$ cat src/rtl/serial_add_sub_if.sv
// Handshake/operand bundle for the digit-serial adder/subtractor.
//   master: drives start, mode, a, b, cin; observes busy, done, result, cout, ovf
//   slave : the datapath side (serial_add_sub)
interface serial_add_sub_if #(
  parameter int unsigned WIDTH = 16
);
  logic             start;
  logic             mode;
  logic [WIDTH-1:0] a;
  logic [WIDTH-1:0] b;
  logic             cin;
  logic             busy;
  logic             done;
  logic [WIDTH-1:0] result;
  logic             cout;
  logic             ovf;

  modport master (
    output start, mode, a, b, cin,
    input  busy, done, result, cout, ovf
  );

  modport slave (
    input  start, mode, a, b, cin,
    output busy, done, result, cout, ovf
  );
endinterface

$ cat src/rtl/serial_add_sub.sv
// Digit-serial adder/subtractor: a+b+cin or a-b-cin, DIGIT bits per clock, LSB digit first.
//   clk, rst_n : clock, asynchronous active-low reset
//   bus.start  : request (sampled in IDLE only); bus.mode 0=add, 1=subtract
//   bus.a/b/cin: operands and carry/borrow-in, latched on the accepting edge
//   bus.busy   : high while not IDLE; bus.done: one-cycle completion pulse
//   bus.result/cout/ovf: sum/difference, carry (add) or borrow (sub), signed overflow
// WIDTH must be >= 2 and a multiple of DIGIT.
module serial_add_sub #(
  parameter int unsigned WIDTH = 16,
  parameter int unsigned DIGIT = 4
) (
  input  logic              clk,
  input  logic              rst_n,
  serial_add_sub_if.slave   bus
);
  localparam int unsigned STEPS = WIDTH / DIGIT;
  localparam int unsigned CNT_W = (STEPS > 1) ? $clog2(STEPS) : 1;
  localparam int unsigned IDX_W = $clog2(WIDTH);
  localparam int unsigned SUM_W = DIGIT + 1;
  localparam int unsigned MSB   = WIDTH - 1;

  typedef enum logic [1:0] {S_IDLE, S_RUN, S_DONE} state_e;

  state_e           state_q, state_d;
  logic [CNT_W-1:0] step_q, step_d;
  logic [WIDTH-1:0] a_q, a_d, b_q, b_d, acc_q, acc_d, result_q, result_d;
  logic             mode_q, mode_d, carry_q, carry_d;
  logic             busy_q, busy_d, done_q, done_d, cout_q, cout_d, ovf_q, ovf_d;

  logic [IDX_W-1:0] base;
  logic [DIGIT-1:0] a_dig, b_dig;
  logic [SUM_W-1:0] dig_sum;
  logic [WIDTH-1:0] acc_full;

  // Next-state and datapath
  always_comb begin
    state_d  = state_q;
    step_d   = step_q;
    a_d      = a_q;
    b_d      = b_q;
    acc_d    = acc_q;
    result_d = result_q;
    mode_d   = mode_q;
    carry_d  = carry_q;
    cout_d   = cout_q;
    ovf_d    = ovf_q;

    // Current digit; subtraction adds the inverted b digit
    base    = IDX_W'(32'(step_q) * DIGIT);
    a_dig   = a_q[base +: DIGIT];
    b_dig   = mode_q ? ~b_q[base +: DIGIT] : b_q[base +: DIGIT];
    dig_sum = SUM_W'(a_dig) + SUM_W'(b_dig) + SUM_W'(carry_q);

    acc_full = acc_q;
    acc_full[base +: DIGIT] = dig_sum[DIGIT-1:0];

    case (state_q)
      S_IDLE: begin
        if (bus.start) begin
          a_d     = bus.a;
          b_d     = bus.b;
          mode_d  = bus.mode;
          // a - b - cin is computed as a + ~b + ~cin
          carry_d = bus.mode ? ~bus.cin : bus.cin;
          acc_d   = '0;
          step_d  = '0;
          state_d = S_RUN;
        end
      end
      S_RUN: begin
        acc_d   = acc_full;
        carry_d = dig_sum[DIGIT];
        step_d  = step_q + CNT_W'(1);
        if (step_q == CNT_W'(STEPS - 1)) begin
          state_d  = S_DONE;
          result_d = acc_full;
          cout_d   = mode_q ? ~dig_sum[DIGIT] : dig_sum[DIGIT];
          ovf_d    = (mode_q ? (a_q[MSB] != b_q[MSB]) : (a_q[MSB] == b_q[MSB]))
                     && (acc_full[MSB] != a_q[MSB]);
        end
      end
      S_DONE:  state_d = S_IDLE;
      default: state_d = S_IDLE;
    endcase

    busy_d = (state_d != S_IDLE);
    done_d = (state_d == S_DONE);
  end

  // State and output registers
  always_ff @(posedge clk or negedge rst_n) begin
    if (!rst_n) begin
      state_q  <= S_IDLE;
      step_q   <= '0;
      a_q      <= '0;
      b_q      <= '0;
      acc_q    <= '0;
      result_q <= '0;
      mode_q   <= 1'b0;
      carry_q  <= 1'b0;
      busy_q   <= 1'b0;
      done_q   <= 1'b0;
      cout_q   <= 1'b0;
      ovf_q    <= 1'b0;
    end else begin
      state_q  <= state_d;
      step_q   <= step_d;
      a_q      <= a_d;
      b_q      <= b_d;
      acc_q    <= acc_d;
      result_q <= result_d;
      mode_q   <= mode_d;
      carry_q  <= carry_d;
      busy_q   <= busy_d;
      done_q   <= done_d;
      cout_q   <= cout_d;
      ovf_q    <= ovf_d;
    end
  end

  assign bus.busy   = busy_q;
  assign bus.done   = done_q;
  assign bus.result = result_q;
  assign bus.cout   = cout_q;
  assign bus.ovf    = ovf_q;
endmodule
$ cat src/flat_wrapper.sv
// flat-port wrapper written by rule: the top's interface ports become plain ports
module serial_add_sub_flat 
#(
  parameter int unsigned WIDTH = 16,
  parameter int unsigned DIGIT = 4
)
  (clk, rst_n, bus_start, bus_mode, bus_a, bus_b, bus_cin, bus_busy, bus_done, bus_result, bus_cout, bus_ovf);
  serial_add_sub_if #(.WIDTH(WIDTH)) bus_i ();
  input  logic clk;
  input  logic rst_n;
  input wire logic [$bits(bus_i.start)-1:0] bus_start;
  input wire logic [$bits(bus_i.mode)-1:0] bus_mode;
  input wire logic [$bits(bus_i.a)-1:0] bus_a;
  input wire logic [$bits(bus_i.b)-1:0] bus_b;
  input wire logic [$bits(bus_i.cin)-1:0] bus_cin;
  output wire logic [$bits(bus_i.busy)-1:0] bus_busy;
  output wire logic [$bits(bus_i.done)-1:0] bus_done;
  output wire logic [$bits(bus_i.result)-1:0] bus_result;
  output wire logic [$bits(bus_i.cout)-1:0] bus_cout;
  output wire logic [$bits(bus_i.ovf)-1:0] bus_ovf;
  assign bus_i.start = bus_start;
  assign bus_i.mode = bus_mode;
  assign bus_i.a = bus_a;
  assign bus_i.b = bus_b;
  assign bus_i.cin = bus_cin;
  assign bus_busy = bus_i.busy;
  assign bus_done = bus_i.done;
  assign bus_result = bus_i.result;
  assign bus_cout = bus_i.cout;
  assign bus_ovf = bus_i.ovf;
  serial_add_sub #(.WIDTH(WIDTH), .DIGIT(DIGIT)) u_core (.clk(clk), .rst_n(rst_n), .bus(bus_i));
endmodule
$ cat config.mk
export PLATFORM = ihp-sg13g2
export DESIGN_NAME = serial_add_sub_flat
export DESIGN_NICKNAME = d
export VERILOG_FILES = /design/src/rtl/serial_add_sub_if.sv /design/src/rtl/serial_add_sub.sv /design/src/flat_wrapper.sv
export SDC_FILE = /design/constraint.sdc
export NUM_CORES = 1
export LEC_CHECK = 0
export BUFFER_PORTS_ARGS = -buffer_cell sg13g2_buf_4
export CAP_MARGIN = 25
export CORE_UTILIZATION = 35
export CTS_BUF_LIST = sg13g2_buf_2 sg13g2_buf_4 sg13g2_buf_8
export CTS_CLUSTER_DIAMETER = 200
export DETAILED_ROUTE_END_ITERATION = 8
export PLACE_DENSITY = 0.55
export SLEW_MARGIN = 20
export SYNTH_ARGS = -nofsm -noshare
export SYNTH_HDL_FRONTEND = slang
export SYNTH_SLANG_ARGS = --single-unit
$ cat constraint.sdc
create_clock -name clk -period 2.7 [get_ports clk]
set_input_delay 0 -clock clk [delete_from_list [all_inputs] [get_ports clk]]
set_output_delay 0 -clock clk [all_outputs]
set_load 0.01 [all_outputs]
* Word level (Yosys, flattened, before mapping)
Index checks and enable logic that the tools add are counted.
Word-level totals: input bits 37, register bits after elaboration 74, word-level logic and storage cells 51, output and inout bits 20
Operators by class: bitwise gates (word level) 3, shift-type cells 4, add/sub/neg operators 4, equality and inequality tests 7, reductions and logical operators 7, muxes and demuxes 14
Operator list (count):
- case mux 16 bit (2 select lines) | 1
- variable part select 16 x 5 -> 4 bit | 2
- bitwise mux 16 bit | 1
- 2-to-1 mux 16 bit | 1
- variable shift 4 x 6 -> 16 bit, first input constant | 1
- variable part select 4 x 6 -> 16 bit | 1
- case mux 2 bit (2 select lines) | 2
- 2-to-1 mux 2 bit | 3
- negation 4 -> 6 bit | 1
- AND reduction 2 bit | 3
- adder 4 x 4 -> 5 bit | 1
- adder 5 x 1 -> 5 bit | 1
- equality test 2 bit, second input constant | 2
- 2-to-1 mux 1 bit | 4
- 2-to-1 mux 4 bit | 1
- NOT 4 bit | 1
- nonzero test 2 bit | 2
- adder 2 x 1 -> 2 bit, second input constant | 1
- equality test 2 x 1 -> 1 bit, second input constant | 1
- zero test 2 bit | 1
- != test 1 bit | 2
- != test 2 bit, second input constant | 1
- NOT 1 bit | 2
- case mux 1 bit (2 select lines) | 1
- other kinds (2) | 2

* Longest topological paths before layout
Gate-level depths: netlist of the first run.
word-level depth 9, gate-level depth with buffers 10, mapped depth without buffers 8

* Worst setup path after synthesis of the first run
No wires, ideal clock.
path type register to register, start register u_core.step_q[0], end register u_core.acc_q[11], setup slack 1.016 ns, arrival 1.565 ns, cell stages (with the launch flop) 11, data required time 2.581 ns, path through dfrbpq_1 buf_16 mux4_1 and2_1 o21ai_1 a22oi_1 buf_4 a221oi_1 mux2_2 mux2_1 a21o_1
Between the ends: cells in the longest elaborated chain, start to end 8, elaborated cells between the ends (all ways) 11, classes of those cells add/sub: 3; shift: 4; mux: 3; bitwise: 1
Ends and longest elaborated chain:
- start, declared | line serial_add_sub.sv:25 | logic [CNT_W-1:0] step_q, step_d;
- start signal, assigned | line serial_add_sub.sv:107 | step_q <= step_d;
- variable part select 16 x 5 -> 4 bit | line serial_add_sub.sv:51 | b_dig = mode_q ? ~b_q[base +: DIGIT] : b_q[base +: DIGIT];
- NOT 4 bit | line serial_add_sub.sv:51
- 2-to-1 mux 4 bit | line serial_add_sub.sv:51
- adder 4 x 4 -> 5 bit | line serial_add_sub.sv:52 | dig_sum = SUM_W'(a_dig) + SUM_W'(b_dig) + SUM_W'(carry_q);
- adder 5 x 1 -> 5 bit | line serial_add_sub.sv:52
- variable part select 4 x 6 -> 16 bit | line serial_add_sub.sv:55 | acc_full[base +: DIGIT] = dig_sum[DIGIT-1:0];
- bitwise mux 16 bit (*) | line serial_add_sub.sv:55
- case mux 16 bit (2 select lines) (*) | line serial_add_sub.sv:57 | case (state_q)
- end signal, assigned | line serial_add_sub.sv:97 | acc_q <= '0;
- end signal, assigned | line serial_add_sub.sv:110 | acc_q <= acc_d;
- end, declared | line serial_add_sub.sv:26 | logic [WIDTH-1:0] a_q, a_d, b_q, b_d, acc_q, acc_d, result_q, result_d;
Mark *: on every way between the ends. The rest lies on a longest branch, timed or not. A chain may end at the register's enable or synchronous reset.

* Worst setup path in the final report of the first run
Ends and elaborated chain as after synthesis.

==> results of run 1 <==
-- cell usage in the layout, fill, tap and decap left out, types with 2 or more instances in the layout --
master / Yosys / final
a21o_1: 8 / 8
a21oi_1: 7 / 7
a221oi_1: 3 / 3
a22oi_1: 5 / 5
and2_1: 6 / 6
buf_1: 11 / 24
buf_4: 2 / 57
buf_8: 0 / 16
dfrbpq_1: 69 / 69
dlygate4sd3_1: 0 / 34
inv_1: 13 / 24
mux2_1: 47 / 47
mux4_1: 8 / 8
nand2_1: 24 / 24
nand2b_1: 9 / 9
nand3_1: 6 / 6
nand3b_1: 2 / 2
nand4_1: 2 / 2
nor2_1: 12 / 12
nor2b_1: 6 / 6
nor3_1: 2 / 2
o21ai_1: 30 / 30
or2_1: 5 / 5
or3_1: 3 / 3
xnor2_1: 11 / 11
xor2_1: 3 / 3
-- area by class of cell --
cell class                 count  area share, %
multi-input combinational    203          32.41
clock buffer                  17          4.865
timing repair buffer         114          19.14
sequential                    69          41.96
inverter                      13         0.8784
clock inverter                11         0.7432
-- cells by family (layout without fill, tap and decap cells) --
| group | Yosys count | count (layout) | synth area share, % |
|---|---|---|---|
| AOI/OAI and AO/OA | 53 | 53 | 8.583 |
| DFF | 69 | 69 | 54.22 |
| buffers and inverters | 29 | 155 | 3.900 |
| and+or+nand+nor | 80 | 80 | 11.15 |
| xor gates and xnor gates | 14 | 14 | 3.260 |
| muxes | 56 | 56 | 18.89 |
-- worst paths after layout --
| kind | start | to | slack (ps) |
|---|---|---|---|
| worst min register to register | u_core.acc_q[4]$_DFFE_PN0P_ | u_core.acc_q[4]$_DFFE_PN0P_ | 280 |
| max in group asynchronous | rst_n | u_core.bus.result[8]$_DFFE_PN0P_ | 1680 |
| worst min-delay path | bus_cin | u_core.carry_q$_DFFE_PN0P_ | 60 |
| worst max register to register | u_core.step_q[0]$_DFFE_PN0P_ | u_core.acc_q[11]$_DFFE_PN0P_ | 610 |
| min in group asynchronous | rst_n | u_core.b_q[3]$_DFFE_PN0P_ | 250 |
| worst max-delay path | u_core.step_q[0]$_DFFE_PN0P_ | u_core.acc_q[11]$_DFFE_PN0P_ | 610 |
-- flip-flops by register name, summed over array words and instances, names as in the netlist, 2 cells and up --
| register | count |
|---|---|
| u_core.a_q | 16 |
| u_core.b_q | 16 |
| u_core.step_q | 2 |
| u_core.acc_q | 12 |
| u_core.bus.result | 16 |
-- worst min-delay path: stages --
cell	delay (ps)
buf_4	70
xnor2_1	110
a21oi_1	70
o21ai_1	40
o21ai_1	50
-- per-layer routing --
metal	wire [um]	part of all wire [%]
Metal5	0	0
Metal4	51	0.46
Metal3	5059	46
Metal2	5938	54
-- through the flow --
| stage | std cells | hold slack (ps) | utilization, % | cell area [um^2] | setup WS [ps] |
|---|---|---|---|---|---|
| after CTS | 427 | 57.68 | 47.14 | 8056 | 615.3 |
| final | 427 | 55.49 | 47.14 | 8056 | 606.8 |
| after floorplan | 301 | 95.57 | - | 6234 | 1016 |
| after global routing | 427 | 70.34 | 47.14 | 8056 | 465.3 |
| after detailed placement | 365 | 175.2 | 41.25 | 7049 | 631.8 |
| after global placement | 365 | 172.5 | 41.25 | 7049 | 693.5 |
==> impl_metrics.py, run 1 <==
metrics = {
    "cells_and_area": {
        "fill_cells": 981,
        "area_delta_synth_final_pct": 29.22,
        "multi_input_area_mm2": 0.002611,
        "antenna_cells": 0,
        "register_area_mm2": 0.003380,
        "drive_gt1_share_pct": 17.56,
        "nNetsFinal": 455,
    },
    "sta": {
        "worst_pin_slew_ps": 473.2,
        "maxSlewViolCount": 0,
        "finalSetupTns_ps": 0,
        "min_period_ps": 2093,
        "final_hold_viol_count": 0,
        "slew_headroom_pct": 81.13,
        "finalSetupViolCount": 0,
        "period_share_pct": 77.53,
        "skew_ps": 5.579,
        "grt_setup_unrepaired": "no",
        "drv_fanout": 1,
        "fmax_mhz": 477.7,
    },
    "logic_synthesis": {
        "ys_warn_count": 1,
        "synthCells": 301,
        "yosysUniqueCellTypes": 30,
        "synth_most_common_cell": "dfrbpq_1",
        "synth-seq-cells": 69,
        "syn-cell-area_mm2": 0.006234,
        "ys_top_cells_by_count": "dfrbpq_1, mux2_1, o21ai_1",
        "synth_area_per_cell_um2": 20.71,
        "synth_seq_area_share_pct": 54.22,
        "syn_nets": 338,
        "ys.flop_type": "dfrbpq_1",
        "synth_area_leaders": "dfrbpq_1, mux2_1, mux4_1",
        "synthDominantAreaCellType": "dfrbpq_1",
        "yosys.area.top_type_share_pct": 54.22,
    },
    "clock_tree": {
        "hold_buffers": 34,
        "root_buffer": "buf_4",
        "clock_latency_ps": 330,
        "htreeDepth": 4,
        "cts_tree": "done",
        "cts_buffer_depth": 2,
        "cts.clk_slew.worst_paths_ps": 30,
        "cts-buffers-inserted": 17,
        "cts_sinks": 69,
        "cts_setup_buffers": 0,
        "cts_resized": 0,
    },
    "floorplanning": {
        "die_y_um": 168.5,
        "fp-row-count": 34,
        "fp.coreArea_mm2": 0.01709,
        "ioPinCount": 57,
        "dieArea_mm2": 0.02838,
        "die_width_um": 168.5,
        "initial_core_util_pct": 36.48,
        "tap_cells": 0,
    },
    "setup_path": {
        "start_kind": "register",
        "worst-r2r-cell-count": 9,
        "slowest_stage": "mux4_1",
        "cp_max_fo": 8,
        "cp.depth": 9,
        "path_cells": "buf_1 -> mux4_1 -> inv_1 -> o21ai_1 -> a22oi_1 -> a221oi_1 -> mux2_2 -> mux2_1 -> a21o_1",
        "arrival_ps": 2310,
        "critPathBufInv": 2,
        "critPathMaxStageDelay_ps": 360,
        "crit_required_ps": 2910,
        "critical_path_class": "register to register",
        "critPathTopFamily": "multiplexers",
        "end_kind": "register",
    },
    "grt": {
        "grt_util_metal2_pct": 13.62,
        "grt_pass1_vias": 2748,
        "metal3_usage_pct": 9.056,
        "grt_use_total_pct": 5.547,
        "antenna_found_initial": 0,
        "grt_max_degree": 17,
        "grt.busiest_layer": "Metal2",
        "grt-ovfl-total": 0,
        "grt_pass1_wl_mm": 17.60,
        "grtUsagemetal4_pct": 0,
    },
    "routing": {
        "vias": 2510,
        "post_drt_via_cell_ratio": 5.878,
        "drc_errors": 0,
        "dr.pass1.iters": 4,
        "first_iter_violations": 96,
        "wire_per_inst_um": 25.88,
        "routed_wl_mm": 11.05,
        "ant_nets": 0,
    },
    "run_status": {
        "violations": "max-fanout violations",
        "status": "finished with violations",
    },
    "placed_design": {
        "portBuffers": 56,
        "gp_congestion": 0.5222,
        "hpwl_mm": 8.315,
    },
    "worst_hold_path": {
        "worstHoldPathCells": 5,
        "hp-class": "input port to register",
    },
    "job": {
        "cap_violations": 0,
    },
}
Power of run 1 is not shown: default switching activity piles up to over one toggle a cycle in this logic, so the estimate is an artifact.
==> run 2: changes to the inputs <==
clock period = 2.14 ns   (was 2.7 ns; I/O delays follow)
==> impl_metrics.py, run 2 (same netlist as run 1, synthesis figures left out) <==
metrics = {
    "grt": {
        "grt-ovfl-total": 0,
        "grt_pass1_wl_mm": 17.64,
        "grt_max_degree": 17,
        "antenna_found_initial": 0,
        "grt_pass1_vias": 2796,
        "grt_use_total_pct": 5.540,
    },
    "cells_and_area": {
        "antenna_cells": 0,
        "utilization_pct": 47.37,
        "layout_common_cells": "dfrbpq_1, buf_4, mux2_1, dlygate4sd3_1, o21ai_1",
        "drive_gt1_share_pct": 17.59,
        "area_delta_synth_final_pct": 29.83,
        "nNetsFinal": 460,
        "layout.cells.most_common": "dfrbpq_1",
    },
    "clock_tree": {
        "clock_latency_ps": 330,
        "cts_resized": 0,
        "cts_tree": "done",
        "htreeDepth": 4,
        "cts.clk_slew.worst_paths_ps": 30,
        "cts-buffers-inserted": 17,
        "cts_sinks": 69,
        "root_buffer": "buf_4",
        "cts_buffer_depth": 2,
    },
    "floorplanning": {
        "fp.coreArea_mm2": 0.01709,
        "dieArea_mm2": 0.02838,
        "fp-row-count": 34,
        "die_width_um": 168.5,
        "die_y_um": 168.5,
        "initial_core_util_pct": 36.48,
        "tap_cells": 0,
        "ioPinCount": 57,
    },
    "sta": {
        "min_period_ps": 1971,
        "worst_pin_slew_ps": 391.9,
        "fmax_mhz": 507.4,
        "finalSetupViolCount": 0,
        "drv_fanout": 1,
        "period_share_pct": 92.09,
        "final_hold_viol_count": 0,
        "fin_ws_ps": 169.3,
        "slew_headroom_pct": 84.37,
        "skew_ps": 4.836,
        "finalSetupTns_ps": 0,
        "grt_setup_unrepaired": "no",
        "maxSlewViolCount": 0,
    },
    "placed_design": {
        "hpwl_mm": 8.307,
        "portBuffers": 56,
        "gp_congestion": 0.5131,
        "dp_slack_ps": 186.6,
    },
    "routing": {
        "ant_nets": 0,
        "first_iter_violations": 150,
        "wl_metal4_um": 84,
        "routed_wl_mm": 10.88,
        "wire_per_inst_um": 25.18,
        "metal3_length_mm": 5.081,
        "post_drt_via_cell_ratio": 5.750,
        "wl_metal2_mm": 5.712,
        "drc_errors": 0,
        "dr.pass1.iters": 4,
        "vias": 2484,
    },
    "setup_path": {
        "arrival_ps": 2190,
        "end_kind": "register",
        "critical_path_class": "register to register",
        "crit_required_ps": 2360,
        "start_kind": "register",
        "cp_max_fo": 6,
    },
    "run_status": {
        "violations": "max-fanout violations",
        "status": "finished with violations",
    },
    "job": {
        "cap_violations": 0,
    },
    "worst_hold_path": {
        "hp-class": "input port to register",
    },
}
-- run 2: critical path: stages (launching register included) --
cell	delay, ps
dfrbpq_1	330
buf_2	210
mux4_1	310
inv_1	50
o21ai_1	50
a22oi_1	160
buf_1	170
a21o_1	150
mux2_2	150
mux2_1	170
a21o_1	100
-- run 2: through the flow --
stage,instance area (um^2),hold slack [ps],cells
4_1_cts,8094,33.64,432
5_1_grt,8094,42.16,432
6_report,8094,43.17,432
2_1_floorplan,6234,95.57,301
3_3_place_gp,7087,162.8,370
3_5_place_dp,7087,164.4,370
-- run 2: final timing paths --
path / startpoint / to / slack, ps / depth (start not counted)
worst min register to register: u_core.acc_q[0]$_DFFE_PN0P_ / u_core.acc_q[0]$_DFFE_PN0P_ / 280 / 2
worst max-delay path: u_core.step_q[0]$_DFFE_PN0P_ / u_core.acc_q[7]$_DFFE_PN0P_ / 170 / 10
min in group asynchronous: rst_n / u_core.b_q[15]$_DFFE_PN0P_ / 250 / 2
max in group asynchronous: rst_n / u_core.bus.busy$_DFF_PN0_ / 1200 / 5
worst max register to register: u_core.step_q[0]$_DFFE_PN0P_ / u_core.acc_q[7]$_DFFE_PN0P_ / 170 / 10
worst min-delay path: bus_cin / u_core.carry_q$_DFFE_PN0P_ / 40 / 5
-- run 2: layout make-up --
class	instances	area (um^2)
timing repair buffer	119	1580
fill	969	8994
clock buffer	17	391.9
clock inverter	11	59.88
multi-input combinational	203	2611
sequential	69	3380
inverter	13	70.76
-- run 2: what timing repair did --
action                                 in CTS  in global routing
endpoints found under the hold margin      38                  0
hold buffers                               34                  0
setup buffers                               0                  0
-- run 2: routing by layer --
layer / global-route usage [%] / part of all wire [%]
Metal5: 0 / 0
Metal4: 0 / 0.77
Metal3: 9.069 / 47
Metal2: 13.57 / 53
Power of run 2 is left out for the same reason.
==> run 3: changes to the inputs <==
CELL_PAD_IN_SITES_DETAIL_PLACEMENT = 1   (was unset)
CELL_PAD_IN_SITES_GLOBAL_PLACEMENT = 1   (was unset)
PLACE_DENSITY = 0.65   (was 0.55)
==> impl_metrics.py, run 3 (same netlist as run 1, synthesis figures left out) <==
metrics = {
    "sta": {
        "drv_fanout": 1,
        "maxSlewViolCount": 0,
        "fin_ws_ps": 175.7,
        "slew_headroom_pct": 84.88,
        "finalSetupTns_ps": 0,
        "skew_ps": 5.256,
        "min_period_ps": 1964,
        "finalSetupViolCount": 0,
        "grt_setup_unrepaired": "no",
        "worst_pin_slew_ps": 379.0,
        "period_share_pct": 91.79,
        "fmax_mhz": 509.1,
        "final_hold_viol_count": 0,
    },
    "floorplanning": {
        "ioPinCount": 57,
        "initial_core_util_pct": 36.48,
        "die_width_um": 168.5,
        "dieArea_mm2": 0.02838,
        "die_y_um": 168.5,
        "fp.coreArea_mm2": 0.01709,
        "tap_cells": 0,
        "fp-row-count": 34,
    },
    "clock_tree": {
        "cts_resized": 0,
        "cts-buffers-inserted": 17,
        "cts.clk_slew.worst_paths_ps": 30,
        "cts_tree": "done",
        "clock_latency_ps": 330,
        "root_buffer": "buf_4",
        "htreeDepth": 4,
        "cts_buffer_depth": 2,
        "cts_sinks": 69,
    },
    "setup_path": {
        "crit_required_ps": 2360,
        "start_kind": "register",
        "path_cells": "buf_1 -> mux4_1 -> o21ai_1 -> a22oi_1 -> buf_1 -> a21o_1 -> mux2_2 -> mux2_1 -> a21o_1",
        "r2r-start": "u_core.step_q[0]$_DFFE_PN0P_",
        "end_kind": "register",
        "crit_start": "u_core.step_q[0]$_DFFE_PN0P_",
        "slowest_stage": "mux4_1",
        "critPathBufInv": 2,
        "critical_path_class": "register to register",
        "critPathMaxStageDelay_ps": 350,
        "crit_end": "u_core.acc_q[3]$_DFFE_PN0P_",
        "cp_max_fo": 7,
        "critPathTopFamily": "multiplexers",
        "cp.depth": 9,
        "regToRegSetupSlack_ps": 180,
        "arrival_ps": 2180,
        "r2r-end": "u_core.acc_q[3]$_DFFE_PN0P_",
        "worst-r2r-cell-count": 9,
    },
    "run_status": {
        "status": "finished with violations",
        "violations": "max-fanout violations",
    },
    "cells_and_area": {
        "fill_cells": 1089,
        "drive_gt1_share_pct": 17.51,
        "multi_input_area_mm2": 0.002611,
        "layout_common_cells": "dfrbpq_1, buf_4, mux2_1, dlygate4sd3_1",
        "layout.cells.most_common": "dfrbpq_1",
        "utilization_pct": 47.45,
        "nNetsFinal": 462,
        "register_area_mm2": 0.003380,
        "area_delta_synth_final_pct": 30.06,
        "antenna_cells": 0,
    },
    "routing": {
        "post_drt_via_cell_ratio": 5.839,
        "drc_errors": 0,
        "vias": 2534,
        "routed_wl_mm": 11.96,
        "first_iter_violations": 108,
        "wire_per_inst_um": 27.55,
        "ant_nets": 0,
        "dr.pass1.iters": 4,
    },
    "placed_design": {
        "dp_slack_ps": 146.2,
        "hpwl_mm": 9.037,
        "gp_congestion": 0.4996,
        "portBuffers": 56,
    },
    "grt": {
        "grt_use_total_pct": 6.061,
        "grt-ovfl-total": 0,
        "grt_pass1_vias": 2875,
        "grt_pass1_wl_mm": 19.20,
        "grt_max_degree": 17,
        "antenna_found_initial": 0,
    },
    "worst_hold_path": {
        "hp-class": "input port to register",
    },
    "job": {
        "cap_violations": 0,
    },
}
-- run 3: changes by cell type in the layout (fill, tap and decap cells not counted) --
cell,delta
buf_1,+2
-- run 3: cell type report --
type,instances,area share (%)
flip-flops and latches,69,41.69
repair buffers,121,19.67
multi-input cells,203,32.20
clock buffers,17,4.833
inverters,13,0.8727
clock inverters,11,0.7384
-- run 3: per-stage QoR --
stage          hold WS [ps]  std cells  area, um^2
3_5_place_dp          174.7        370        7087
2_1_floorplan         95.57        301        6234
4_1_cts               41.29        432        8094
5_1_grt               65.76        434        8109
6_report              41.82        434        8109
3_3_place_gp          170.6        370        7087
-- run 3: timing repair --
| item | CTS | global route |
|---|---|---|
| setup buffers | 0 | 2 |
| hold buffers | 34 | 0 |
| setup endpoints to repair | 0 | 3 |
| hold endpoints to repair | 37 | 0 |
-- run 3: worst min path at each step --
stage | start | to | slack, ps | depth (start not counted)
floorplan | rst_n | u_core.a_q[0]$_DFFE_PN0P_ | 100 | 0
global placement | bus_mode | u_core.mode_q$_DFFE_PN0P_ | 170 | 3
detailed placement | bus_a[15] | u_core.a_q[15]$_DFFE_PN0P_ | 170 | 3
CTS | bus_cin | u_core.carry_q$_DFFE_PN0P_ | 40 | 5
global route | bus_cin | u_core.carry_q$_DFFE_PN0P_ | 70 | 5
finish | bus_cin | u_core.carry_q$_DFFE_PN0P_ | 40 | 5
-- run 3: worst reg2reg max path: cells and delay by family, from the launching register on --
kind                   cells  stage delay, ps
DFF                        1             290
muxes                      3             670
AOI/OAI and AO/OA          4             540
buffers and inverters      2             350
-- run 3: metal layers --
layer   global-route usage, %  wire length [um]  vias up
Metal5                      0                 0        -
Metal4                      0                66        0
Metal3                  9.289              5220       19
Metal2                  15.67              6670     1131
Metal1                      -                 -     1384
Power of run 3 is left out for the same reason.
